## src/rtl/text_normalizer.sv

```systemverilog
// text_normalizer: cleans a raw ASCII byte stream (whitespace collapse, control
// character removal) and buffers the cleaned characters in a small FWFT FIFO.
//
// Handshake (both sides): a beat transfers on a rising clk edge where
// valid && ready. in_ready is !full, taken from the registered count only, so a
// pop in the same cycle never frees room for a push. out_valid is !empty and
// out_data is the FIFO head; out_data is meaningful only while out_valid is high.
module text_normalizer #(
  parameter int DEPTH  = 8,
  parameter int ADDR_W = 3,
  parameter int CNT_W  = 16
) (
  input  logic             clk,
  input  logic             reset,
  input  logic             in_valid,
  input  logic [7:0]       in_data,
  output logic             in_ready,
  output logic             out_valid,
  output logic [7:0]       out_data,
  input  logic             out_ready,
  output logic [CNT_W-1:0] drop_cnt
);

  localparam logic [ADDR_W:0]  FULL_CNT = (ADDR_W+1)'(DEPTH);
  localparam logic [CNT_W-1:0] DROP_MAX = '1;

  logic [7:0]        mem_q [DEPTH];
  logic [ADDR_W-1:0] wr_ptr_q, wr_ptr_d;
  logic [ADDR_W-1:0] rd_ptr_q, rd_ptr_d;
  logic [ADDR_W:0]   count_q, count_d;
  logic              prev_space_q, prev_space_d;
  logic [CNT_W-1:0]  drop_cnt_q, drop_cnt_d;
  logic [7:0]        head_q, head_d;

  logic       is_space, is_ctrl, keep;
  logic [7:0] push_data;
  logic       accept, push, pop;

  // Classify the incoming byte and decide whether it survives collapsing.
  always_comb begin
    is_space  = (in_data == 8'h20) || (in_data == 8'h09) ||
                (in_data == 8'h0A) || (in_data == 8'h0D);
    is_ctrl   = !is_space && ((in_data < 8'h20) || (in_data >= 8'h7F));
    keep      = is_space ? !prev_space_q : !is_ctrl;
    push_data = is_space ? 8'h20 : in_data;
  end

  assign in_ready  = (count_q != FULL_CNT);
  assign out_valid = (count_q != '0);
  assign accept    = in_valid && in_ready;
  assign push      = accept && keep;
  assign pop       = out_valid && out_ready;
  assign out_data  = head_q;
  assign drop_cnt  = drop_cnt_q;

  // Next-state for pointers, occupancy, whitespace memory, drop counter and head.
  always_comb begin
    wr_ptr_d     = wr_ptr_q;
    rd_ptr_d     = rd_ptr_q;
    count_d      = count_q;
    prev_space_d = prev_space_q;
    drop_cnt_d   = drop_cnt_q;
    head_d       = head_q;

    if (accept) begin
      if (is_space && keep) begin
        prev_space_d = 1'b1;
      end else if (!is_space && !is_ctrl) begin
        prev_space_d = 1'b0;
      end
      if (!keep && (drop_cnt_q != DROP_MAX)) begin
        drop_cnt_d = drop_cnt_q + 1'b1;
      end
    end

    if (push) wr_ptr_d = wr_ptr_q + 1'b1;
    if (pop)  rd_ptr_d = rd_ptr_q + 1'b1;

    case ({push, pop})
      2'b10:   count_d = count_q + 1'b1;
      2'b01:   count_d = count_q - 1'b1;
      default: count_d = count_q;
    endcase

    // The head register tracks the entry that will sit at rd_ptr next cycle.
    // When the FIFO is (or becomes) empty except for this cycle's push, the
    // pushed byte is not yet in memory, so take it straight from push_data.
    // When the FIFO drains, head_q simply holds its last value.
    if (count_d != '0) begin
      if (push && (wr_ptr_q == rd_ptr_d)) begin
        head_d = push_data;
      end else begin
        head_d = mem_q[rd_ptr_d];
      end
    end
  end

  // Control state registers; reset discards any buffered data immediately.
  always_ff @(posedge clk or negedge reset) begin
    if (!reset) begin
      wr_ptr_q     <= '0;
      rd_ptr_q     <= '0;
      count_q      <= '0;
      prev_space_q <= 1'b1;
      drop_cnt_q   <= '0;
      head_q       <= '0;
    end else begin
      wr_ptr_q     <= wr_ptr_d;
      rd_ptr_q     <= rd_ptr_d;
      count_q      <= count_d;
      prev_space_q <= prev_space_d;
      drop_cnt_q   <= drop_cnt_d;
      head_q       <= head_d;
    end
  end

  // FIFO storage; contents are only meaningful under count_q, so no reset.
  always_ff @(posedge clk) begin
    if (push) begin
      mem_q[wr_ptr_q] <= push_data;
    end
  end

endmodule

```

## config.mk

```make
export PLATFORM = ihp-sg13g2
export DESIGN_NAME = text_normalizer
export DESIGN_NICKNAME = d
export VERILOG_FILES = /design/src/rtl/text_normalizer.sv
export SDC_FILE = /design/constraint.sdc
export NUM_CORES = 1
export LEC_CHECK = 0
export BUFFER_PORTS_ARGS = -buffer_cell sg13g2_buf_2
export CAP_MARGIN = 10
export CELL_PAD_IN_SITES_DETAIL_PLACEMENT = 1
export CELL_PAD_IN_SITES_GLOBAL_PLACEMENT = 2
export CORE_MARGIN = 35
export CORE_UTILIZATION = 42
export CTS_CLUSTER_DIAMETER = 100
export CTS_CLUSTER_SIZE = 7
export DETAILED_ROUTE_END_ITERATION = 12
export PLACE_DENSITY = 0.85
export SYNTH_ARGS = -nofsm -noshare
export SYNTH_HDL_FRONTEND = slang
export SYNTH_SLANG_ARGS = --single-unit
```

## constraint.sdc

```tcl
create_clock -name clk -period 2.03 [get_ports clk]
set_clock_uncertainty 0.2 [all_clocks]
set_input_delay 0.1015 -clock clk [delete_from_list [all_inputs] [get_ports clk]]
set_output_delay 0.1015 -clock clk [all_outputs]
set_load 0.01 [all_outputs]
```

==> qor.yml, run 1 <==
outcome: "complete, but fails checks"
violations: "fanout limit"
grt_util_all_layers_pct: 5.75
worst_setup_path_start_kind: "flop"
end_kind: "flop"
grt.overflow.total: 0
clkTransAtPathRegs_ns: 0.03
drive_gt1_share_pct: 10.3
r2r_end: "out_data[3]$_DFFE_PN0P_"
maxCapViolCount: 0
grt_pass1_wl_um: 31700
finalPower_uw: 8240
rr_startpoint: "count_q[1]$_DFF_PN0_"
avgRoutedWirePerCell_um: 28.8
vdd_drop_max_mv: 18.7
vias: 4286
yosys.area.top_type: "dfrbpq_1"
drc: 0
swShare_pct: 26.3
yosysWarnings: 1
crit_start: "count_q[1]$_DFF_PN0_"
wl_um: 20400
p_leak_uw: 0.670
clk_latency_ns: 0.31
cts_buffers: 17
tritoncts: "built"
seqPwrFrac_pct: 48.7
fin_crit_ns: 1.92
period_share_pct: 94.4
ys_types: 35
setup_viol: 0
place_congestion: 0.513
route.metal4.wl_um: 347
die_x_um: 221
crit_fanout: 8
synth.avg_cell_area_um2: 17.8
antenna_found_initial: 0
fin_nets: 709
power.share.combinational_pct: 29.4
syn_to_final_growth_pct: 20.6
rsz0062_at_grt: "false"
cts.sinks: 99
core_area_um2: 22200
hold_class: "in2reg"
final_cells: 708
row_count: 39
fmax_mhz: 522
initial_core_util_pct: 43.2
wl_metal3_um: 9060
drt_pass1_iterations: 4
clock-root-buffer: "buf_8"
clkPwrFrac_pct: 21.9
numPlacedInstances: 662
synth-seq-cells: 99
synth_flop_cell: "dfrbpq_1"
drt-initial-drc-count: 247
grt_pass1_vias: 4578
switchingPower_uw: 2170
die_y_um: 221
p_per_area_nw_per_um2: 713
worst_slack_ns: 0.113
worst-endpoint-required_ns: 2.00
intPower_uw: 6070
wirelength_metal2_um: 11000
crit_type: "reg2reg"
n_antenna_cell: 0
dp_hpwl_um: 16000
reg2regPathDepth: 11
synth_area_um2: 9590
syn_inst: 540
seq_area_frac_synth_pct: 50.6
arrival_ns: 1.89
preCtsSetupSlack_ns: -0.0692
yosysTopAreaCellShare_pct: 50.6
taps: 0
worst_pin_slew_ns: 0.399
drv_slew: 0
hold_violations: 0
setup.worst_path.end: "out_data[3]$_DFFE_PN0P_"
portBuffers: 37
worst-r2r-setup-slack_ns: 0.11
fp.dieArea_um2: 48900
synth_area_leaders: "dfrbpq_1 (51%), mux2_1 (11%), nand2_1 (4.4%)"
slew-limit-headroom_pct: 84.1
drv_fanout: 1
grt_max_degree: 17
io_pins: 38
ant_nets: 0
ctsHtreeMaxLevel: 4
viasPerCell: 6.05
clk_path_buf_depth: 2
synthesized netlist by cell type, types with 12 or more instances:
cell type / instances
dfrbpq_1: 99
a21oi_1: 14
nor3_1: 12
nand2_1: 58
mux2_1: 56
o21ai_1: 46
and3_1: 12
nor2_1: 27
a22oi_1: 15
xnor2_1: 20
buf_1: 18
and2_1: 16
inv_1: 26
nand3_1: 27
buf_2: 20
nand4_1: 12
critical path, stage by stage (launching register included):
cell and delay [ns]:
dfrbpq_1 0.24, nor4_2 0.27, buf_1 0.18, inv_2 0.05, nand2_2 0.10, buf_2 0.16
buf_1 0.12, nor2_1 0.05, a21oi_1 0.07, or3_1 0.08, nand4_1 0.15, a22oi_1 0.11
per-layer routing:
layer,global-route usage [%],up-vias,part of all wire (%)
Metal1,-,2214,-
Metal2,14.5,2023,54
Metal3,9.05,49,44
Metal4,0,0,1.7
Metal5,0,-,0
cell families after synthesis:
logic type	after synthesis	synth area share [%]
multiplexers	61	12.6
other	1	0.0757
buffers and inverters	71	5.71
flip-flops	99	50.6
AO/OA/AOI/OAI	83	8.53
AND/OR/NAND/NOR	201	18.9
XOR/XNOR	24	3.63
final cells by class:
type / instances / area, um^2
clock buffers: 17 / 749
clock inverters: 13 / 70.8
fillers: 1461 / 10700
inverters: 27 / 149
multi-input cells: 369 / 4180
flip-flops and latches: 99 / 4850
tie cells: 64 / 464
repair buffers: 119 / 1100
flip-flops by register name (all words and copies together), names as in the netlist:
register / count
out_data: 8
rd_ptr_q: 3
wr_ptr_q: 3
count_q: 4
prev_space_q: 1
mem_q: 64
drop_cnt: 16
placed cells by master (no fill, tap or decap), drive strengths merged:
cell	n
inv	40
dfrbpq	99
dlygate4sd3	11
buf	125
or4	1
o21ai	46
nor4	8
and2	16
xor2	4
a221oi	5
or3	3
tiehi	64
a22oi	15
and4	3
a21o	3
nand4	12
nor3	13
a21oi	14
nor2	28
mux4	5
nand2	59
or2	4
mux2	56
nand2b	5
xnor2	20
nor2b	8
nand3b	2
and3	12
nand3	27
what timing repair did:
item,in CTS,in global routing
endpoints found under the setup margin,0,8
setup buffers,0,5
hold buffers,11,0
hold endpoints to repair,40,0
resized for setup,0,1
power by group through the flow:
| stage | Combinational [uW] | Clock (uW) | Sequential [uW] |
|---|---|---|---|
| floorplan | 1780 | 0 | 3910 |
| global placement | 2320 | 0 | 4010 |
| detailed placement | 2370 | 0 | 4040 |
| CTS | 2400 | 1830 | 4020 |
| global route | 2690 | 1900 | 4080 |
| finish | 2420 | 1800 | 4010 |
through the flow:
stage	hold WS (ns)	util [%]	setup TNS, ns	cell area [um^2]
after global placement	0.0650	47.3	-0.00914	10500
after floorplan	-0.00149	-	0	10000
after detailed placement	0.0691	47.3	-0.582	10500
final	0.0252	52.0	0	11600
after global routing	0.0354	52.0	0	11600
after CTS	0.00249	51.8	0	11500
worst min path at each step:
stage / to / cells past startpoint / start / slack [ns]
global placement: mem_q[7][7]$_DFFE_PP_ / 1 / mem_q[7][7]$_DFFE_PP_ / 0.07
finish: count_q[0]$_DFF_PN0_ / 5 / out_ready / 0.03
floorplan: count_q[0]$_DFF_PN0_ / 0 / reset / -0.001
CTS: count_q[0]$_DFF_PN0_ / 5 / out_ready / 0.002
detailed placement: mem_q[6][7]$_DFFE_PP_ / 1 / mem_q[6][7]$_DFFE_PP_ / 0.07
global route: count_q[0]$_DFF_PN0_ / 5 / out_ready / 0.04
Power figures use the tool's default switching activity.
==> inputs of run 2 (changes only) <==
PLACE_DENSITY = unset   (was 0.85)
PLACE_DENSITY_LB_ADDON = 0.1   (was unset)
SETUP_SLACK_MARGIN = 0.5   (was unset)
==> run 2 against run 1 <==
- critical path type unchanged
- worst setup slack improved by 0.22 ns
- first-iteration DRC count fell by 34%
- hold slack got worse by 0.0094 ns
- register-to-register slack improved by 0.22 ns
- utilization rose by 4.7 points
- sequential power barely moved
- via count rose by 4.0%
- combinational power rose by 17%
- highest routed layer is now Metal5
- critical path depth rose by 1
- the flow still finishes with violations (fanout limit)
- maximum frequency rose by 13%
- die area did not move
==> qor.yml, run 2 (synthesis results as in run 1) <==
outcome: "complete, but fails checks"  # unchanged
violations: "fanout limit"  # unchanged
worst_pin_slew_ns: 0.345  # was 0.399 ns
fp.dieArea_um2: 48900  # unchanged
busiest_layer: "Metal2"  # unchanged
fin_util_pct: 56.7  # was 52.0%
top_register: "mem_q"  # unchanged
place_congestion: 0.505  # was 0.513
grt_pass1_wl_um: 34000  # was 31700 um
setup_viol: 0  # unchanged
rsz0062_at_grt: "true"  # was false
hold_class: "in2reg"  # unchanged
max_stage_delay_ns: 0.20  # was 0.27 ns
portBuffers: 37  # unchanged
ant_nets: 0  # unchanged
core_area_um2: 22200  # unchanged
crit_path_top_delay_cell: "dfrbpq_2"  # was nor4_2
worst_setup_path_start_kind: "flop"  # unchanged
avgRoutedWirePerCell_um: 29.8  # was 28.8 um
arrival_ns: 1.67  # was 1.89 ns
p_leak_uw: 0.623  # was 0.670 uW
die_x_um: 221  # unchanged
drv_fanout: 1  # unchanged
power.share.combinational_pct: 32.7  # was 29.4%
tritoncts: "built"  # unchanged
gr-usage-metal2_pct: 15.4  # was 14.5%
wl_um: 22200  # was 20400 um
fmax_mhz: 590  # was 522 MHz
use_metal4_pct: 0.142  # was 0%
slew-limit-headroom_pct: 86.2  # was 84.1%
drt_pass1_iterations: 4  # unchanged
swShare_pct: 26.6  # was 26.3%
grt_util_all_layers_pct: 6.14  # was 5.75%
clkPwrFrac_pct: 20.8  # was 21.9%
seqPwrFrac_pct: 46.5  # was 48.7%
n_antenna_cell: 0  # unchanged
maxCapViolCount: 0  # unchanged
final_cell_mix: "dfrbpq_1 (91), tiehi (64), buf_2 (56)"  # was dfrbpq_1 (99), tiehi (64), nand2_1 (58)
intPower_uw: 6370  # was 6070 uW
grt.overflow.total: 0  # unchanged
holdPathStages: 4  # was 5
cts_buffers: 17  # unchanged
clkTransAtPathRegs_ns: 0.03  # about the same
antenna_found_initial: 0  # unchanged
path_cells: "buf_8 > nor2b_2 > a21oi_2 > and2_1 > mux2_2 > buf_8 > buf_1 > nand3_1 > buf_4 > buf_1 > nand3_1 > a22oi_1"  # was nor4_2 > buf_1 > inv_2 > nand2_2 > buf_2 > buf_1 > nor2_1 > a21oi_1 > or3_1 > nand4_1 > a22oi_1
final_common_cell: "dfrbpq_1"  # unchanged
p_per_area_nw_per_um2: 688  # was 713 nW/um^2
largest_reg_flops: 64  # unchanged
syn_to_final_growth_pct: 31.5  # was 20.6%
hold_violations: 0  # unchanged
drc: 0  # unchanged
grt_max_degree: 17  # unchanged
dp_hpwl_um: 16400  # was 16000 um
ctsHtreeMaxLevel: 4  # unchanged
initial_core_util_pct: 43.2  # unchanged
crit_fanout: 8  # unchanged
multiInputGateArea_um2: 4340  # was 4180 um^2
fin_crit_ns: 1.69  # was 1.92 ns
clk_latency_ns: 0.30  # was 0.31 ns
drive_gt1_share_pct: 21.4  # was 10.3%
worst-endpoint-required_ns: 2.00  # about the same
vias: 4457  # was 4286
fillers: 1421  # was 1461
grt_pass1_vias: 4756  # was 4578
drv_slew: 0  # unchanged
setup-tns-final_ns: 0  # unchanged
fin_nets: 747  # was 709
row_count: 39  # unchanged
clock-root-buffer: "buf_8"  # unchanged
regArea_um2: 4860  # was 4850 um^2
io_pins: 38  # unchanged
reg2regPathDepth: 12  # was 11
taps: 0  # unchanged
crit_type: "reg2reg"  # unchanged
clk_path_buf_depth: 2  # unchanged
period_share_pct: 83.5  # was 94.4%
drt-initial-drc-count: 164  # was 247
grtUsagemetal3_pct: 9.62  # was 9.05%
finalPower_uw: 8680  # was 8240 uW
end_kind: "flop"  # unchanged
viasPerCell: 5.97  # was 6.05
vdd_drop_max_mv: 9.11  # was 18.7 mV
cts.sinks: 99  # unchanged
die_y_um: 221  # unchanged
switchingPower_uw: 2310  # was 2170 uW
## run 2: final cells by class
| type | count | share of cell area (%) |
|---|---|---|
| inverter | 27 | 1.30 |
| multi-input combinational | 369 | 34.4 |
| tie | 64 | 3.68 |
| clock buffer | 17 | 5.94 |
| timing repair buffer | 157 | 15.5 |
| sequential | 99 | 38.6 |
| clock inverter | 13 | 0.561 |
## run 2: per-layer routing
layer / wire length (um) / vias to the layer above
Metal3: 9440 / 84
Metal4: 609 / 2
Metal1: - / 2296
Metal2: 12200 / 2075
Metal5: 11 / -
## run 2: repair_timing
item / in CTS / in global routing
setup endpoints to repair: 94 / 93
endpoints found under the hold margin: 32 / 0
gates cloned: 0 / 0
pin swaps: 29 / 19
resized for setup: 89 / 14
hold buffers: 10 / 0
setup buffers: 35 / 11
## run 2: per-stage QoR
step | hold slack [ns] | cells | cell area, um^2 | setup slack (ns)
4_1_cts | 0.000381 | 735 | 12400 | 0.363
5_1_grt | 0.0121 | 746 | 12600 | 0.224
2_1_floorplan | -0.00149 | 603 | 10300 | 0.239
3_5_place_dp | 0.0674 | 660 | 10600 | 0.0423
6_report | 0.0158 | 746 | 12600 | 0.336
3_3_place_gp | 0.0653 | 660 | 10600 | 0.135
## run 2: path summary, 6_finish.rpt
kind / start / endpoint / slack (ns)
max in group asynchronous: reset / out_data[3]$_DFFE_PN0P_ / 1.08
min reg2reg: mem_q[2][7]$_DFFE_PP_ / mem_q[2][7]$_DFFE_PP_ / 0.07
min: in_data[5] / mem_q[0][5]$_DFFE_PP_ / 0.02
max: count_q[3]$_DFF_PN0_ / out_data[2]$_DFFE_PN0P_ / 0.34
min in group asynchronous: reset / drop_cnt[11]$_DFFE_PN0P_ / 0.21
max reg2reg: count_q[3]$_DFF_PN0_ / out_data[2]$_DFFE_PN0P_ / 0.34
## run 2: critical path: cells and delay by family (launching register included)
kind	cells	cell delay, ns
AOI/OAI and AO/OA	2	0.16
buffers and inverters	5	0.47
and+or+nand+nor	4	0.37
muxes	1	0.17
DFF	1	0.20
## run 2: power groups by stage
stage	sequential (uW)	combinational, uW	clock [uW]
floorplan	3920	1850	0
global placement	4030	2390	0
detailed placement	4050	2440	0
CTS	4040	2770	1840
global route	4100	3100	1910
finish	4030	2840	1800
==> inputs of run 3 (changes only) <==
ABC_AREA = 1   (was unset)
CORE_UTILIZATION = 40   (was 42)
clock period = 1.59 ns   (was 2.03 ns; I/O delays follow)
==> run 3 against run 2 <==
- the flow finishes with violations (fanout limit, setup timing)
- combinational power grew 64%
- design area grew 6.9%
- worst setup slack lost 0.91 ns
- die area shrank 0.55%
- clock power grew 29%
- critical endpoint is now drop_cnt[11]$_DFFE_PN0P_
- largest power group unchanged
==> qor.yml, run 3 <==
critPathBufInv: 9  # was 5
stdcell_area_um2: 13500  # was 12600 um^2
numPlacedInstances: 788  # was 660
viasPerCell: 5.49  # was 5.97
netlist_top_cells_count: "dfrbpq_1 (99), nand2_1 (95), nor2_1 (75), o21ai_1 (58)"  # was dfrbpq_1 (99), nand2_1 (58), mux2_1 (56), o21ai_1 (46)
path_depth: 17  # was 12
worst-r2r-setup-slack_ns: -0.58  # was 0.34 ns
worst_slack_ns: -0.576  # was 0.336 ns
seq_area_frac_synth_pct: 53.5  # was 50.6%
setup.worst_path.end: "drop_cnt[11]$_DFFE_PN0P_"  # was out_data[2]$_DFFE_PN0P_
hold_violations: 0  # unchanged
initial_core_util_pct: 40.9  # was 43.2%
yosys.area.top_type: "dfrbpq_1"  # unchanged
crit_family: "simple AND/OR/NAND/NOR gates"  # was buffers and inverters
dp_hpwl_um: 16000  # was 16400 um
drt-initial-drc-count: 304  # was 164
fin_crit_ns: 2.17  # was 1.69 ns
path_common_cell: "buf_2"
syn_inst: 585  # was 540
n_antenna_cell: 0  # unchanged
core_area_um2: 22100  # was 22200 um^2
drt_pass1_iterations: 4  # unchanged
top_register: "mem_q"  # unchanged
final_cell_mix: "buf_1 (151), dfrbpq_1 (95), buf_2 (78)"  # was dfrbpq_1 (91), tiehi (64), buf_2 (56)
die_x_um: 220  # was 221 um
maxCapViolCount: 0  # unchanged
end_kind: "flop"  # unchanged
drv_fanout: 1  # unchanged
synth-seq-cells: 99  # unchanged
crit_start: "drop_cnt[0]$_DFFE_PN0P_"  # was count_q[3]$_DFF_PN0_
rr_startpoint: "drop_cnt[0]$_DFFE_PN0P_"  # was count_q[3]$_DFF_PN0_
r2r_end: "drop_cnt[11]$_DFFE_PN0P_"  # was out_data[2]$_DFFE_PN0P_
final_cells: 926  # was 746
slew-limit-headroom_pct: 89.9  # was 86.2%
finalPower_uw: 12200  # was 8680 uW
outcome: "complete, but fails checks"  # unchanged
antenna_found_initial: 0  # unchanged
worst-endpoint-required_ns: 1.57  # was 2.00 ns
taps: 0  # unchanged
avgRoutedWirePerCell_um: 27.2  # was 29.8 um
ctsHtreeMaxLevel: 4  # unchanged
hold_class: "in2reg"  # unchanged
fin_nets: 927  # was 747
violations: "fanout limit, setup timing"  # was fanout limit
fmax_mhz: 462  # was 590 MHz
crit_fanout: 2  # was 8
vdd_drop_max_mv: 13.4  # was 9.11 mV
portBuffers: 37  # unchanged
crit_type: "reg2reg"  # unchanged
largest_reg_flops: 64  # unchanged
clk_latency_ns: 0.30  # about the same
final_common_cell: "buf_1"  # was dfrbpq_1
die_y_um: 220  # was 221 um
clk_path_buf_depth: 2  # unchanged
path_cells: "nand2_2 > nor2_2 > nand3_1 > nor3_2 > nand3_1 > nor3_2 > buf_1 > buf_2 > buf_2 > buf_2 > buf_2 > buf_1 > buf_2 > buf_2 > buf_2 > nand2_2 > xnor2_1"  # was buf_8 > nor2b_2 > a21oi_2 > and2_1 > mux2_2 > buf_8 > buf_1 > nand3_1 > buf_4 > buf_1 > nand3_1 > a22oi_1
grt_util_all_layers_pct: 6.35  # was 6.14%
setup_viol: 93  # was 0
clock-root-buffer: "buf_8"  # unchanged
placedInstanceArea_um2: 11200  # was 10600 um^2
cts.sinks: 99  # unchanged
ant_nets: 0  # unchanged
holdCritStartpoint: "in_data[0]"  # was in_data[5]
yosysTopAreaCellShare_pct: 53.5  # was 50.6%
cts_buffers: 17  # unchanged
grt_pass1_vias: 5211  # was 4756
grt.overflow.total: 0  # unchanged
ys_types: 31  # was 35
worst_setup_path_start_kind: "flop"  # unchanged
synth_area_um2: 9060  # was 9590 um^2
wl_um: 25200  # was 22200 um
p_per_area_nw_per_um2: 904  # was 688 nW/um^2
max_stage_delay_ns: 0.19  # was 0.20 ns
grt_pass1_wl_um: 35600  # was 34000 um
vias: 5086  # was 4457
fp.dieArea_um2: 48600  # was 48900 um^2
row_count: 39  # unchanged
syn_to_final_growth_pct: 48.7  # was 31.5%
grt_max_degree: 17  # unchanged
synth_flop_cell: "dfrbpq_1"  # unchanged
setup-tns-final_ns: -26.56  # was 0 ns
reg2regPathDepth: 17  # was 12
rsz0062_at_grt: "true"  # unchanged
synthMostInstantiatedCell: "dfrbpq_1"  # unchanged
worst_pin_slew_ns: 0.254  # was 0.345 ns
drv_slew: 0  # unchanged
io_pins: 38  # unchanged
crit_path_top_delay_cell: "dfrbpq_2"  # unchanged
drive_gt1_share_pct: 30.7  # was 21.4%
synth_area_leaders: "dfrbpq_1 (54%), nand2_1 (7.6%), nor2_1 (6.0%)"  # was dfrbpq_1 (51%), mux2_1 (11%), nand2_1 (4.4%)
p_leak_uw: 0.553  # was 0.623 uW
yosysWarnings: 1  # unchanged
synth.avg_cell_area_um2: 15.5  # was 17.8 um^2
place_congestion: 0.511  # was 0.505
holdWs_ns: 0.0158  # about the same
arrival_ns: 2.15  # was 1.67 ns
tritoncts: "built"  # unchanged
clkTransAtPathRegs_ns: 0.03  # about the same
drc: 0  # unchanged
period_share_pct: 136  # was 83.5%
## run 3: cell type report
cell class	count	area, um^2
Clock inverter	13	70.8
Timing Repair Buffer	275	2910
Inverter	62	415
Fill cell	1454	8670
Tie cell	64	464
Sequential cell	99	4860
Multi-Input combinational cell	396	4000
Clock buffer	17	749
## run 3: tightest hold or removal path: stages
cell and delay [ns]:
buf_2 0.07, inv_2 0.05, buf_1 0.07, nor2_1 0.04
buf_1 0.08, nand2_2 0.04, o21ai_1 0.04
## run 3: through the flow
stage | utilization [%] | worst slack (ns)
after floorplan | - | -0.139
after global placement | 50.4 | -0.294
after detailed placement | 50.4 | -0.341
after CTS | 58.5 | -0.301
after global routing | 60.8 | -0.654
final | 60.8 | -0.576
## run 3: cell families (layout without fill, tap and decap cells)
family	count (synthesis)	in the layout	synth area share [%]
other	1	64	0.0801
flip-flops	99	99	53.5
AO/OA/AOI/OAI	118	118	12.1
AND/OR/NAND/NOR	248	248	22.2
multiplexers	10	10	2.00
XOR/XNOR	20	20	3.20
buffers and inverters	89	367	6.83
## run 3: what timing repair did
item | CTS | global route
pin swaps | 29 | 38
hold buffers | 1 | 0
setup buffers | 79 | 28
resized for setup | 66 | 52
hold endpoints to repair | 17 | 0
endpoints found under the setup margin | 101 | 101
## run 3: how the worst min path moves through the flow
stage | end | slack [ns] | depth (start not counted)
6_report | mem_q[7][0]$_DFFE_PP_ | 0.02 | 7
3_3_place_gp | mem_q[4][7]$_DFFE_PP_ | 0.06 | 2
5_1_grt | mem_q[3][0]$_DFFE_PP_ | 0.04 | 7
4_1_cts | count_q[0]$_DFF_PN0_ | -0.01 | 6
2_1_floorplan | count_q[0]$_DFF_PN0_ | -0.02 | 0
3_5_place_dp | mem_q[4][7]$_DFFE_PP_ | 0.07 | 2
## run 3: power breakdown
group	total, uW	internal (uW)	switching, uW
Combinational	4650	2150	2500
Clock	2330	1530	803
Sequential	5200	4830	362
## run 3: per-layer routing
layer / global-route usage, % / wire, um / up-vias
Metal1: - / - / 2559
Metal2: 16.8 / 14000 / 2363
Metal3: 9.17 / 9690 / 162
Metal4: 0.268 / 1440 / 2
Metal5: 0 / 43 / -
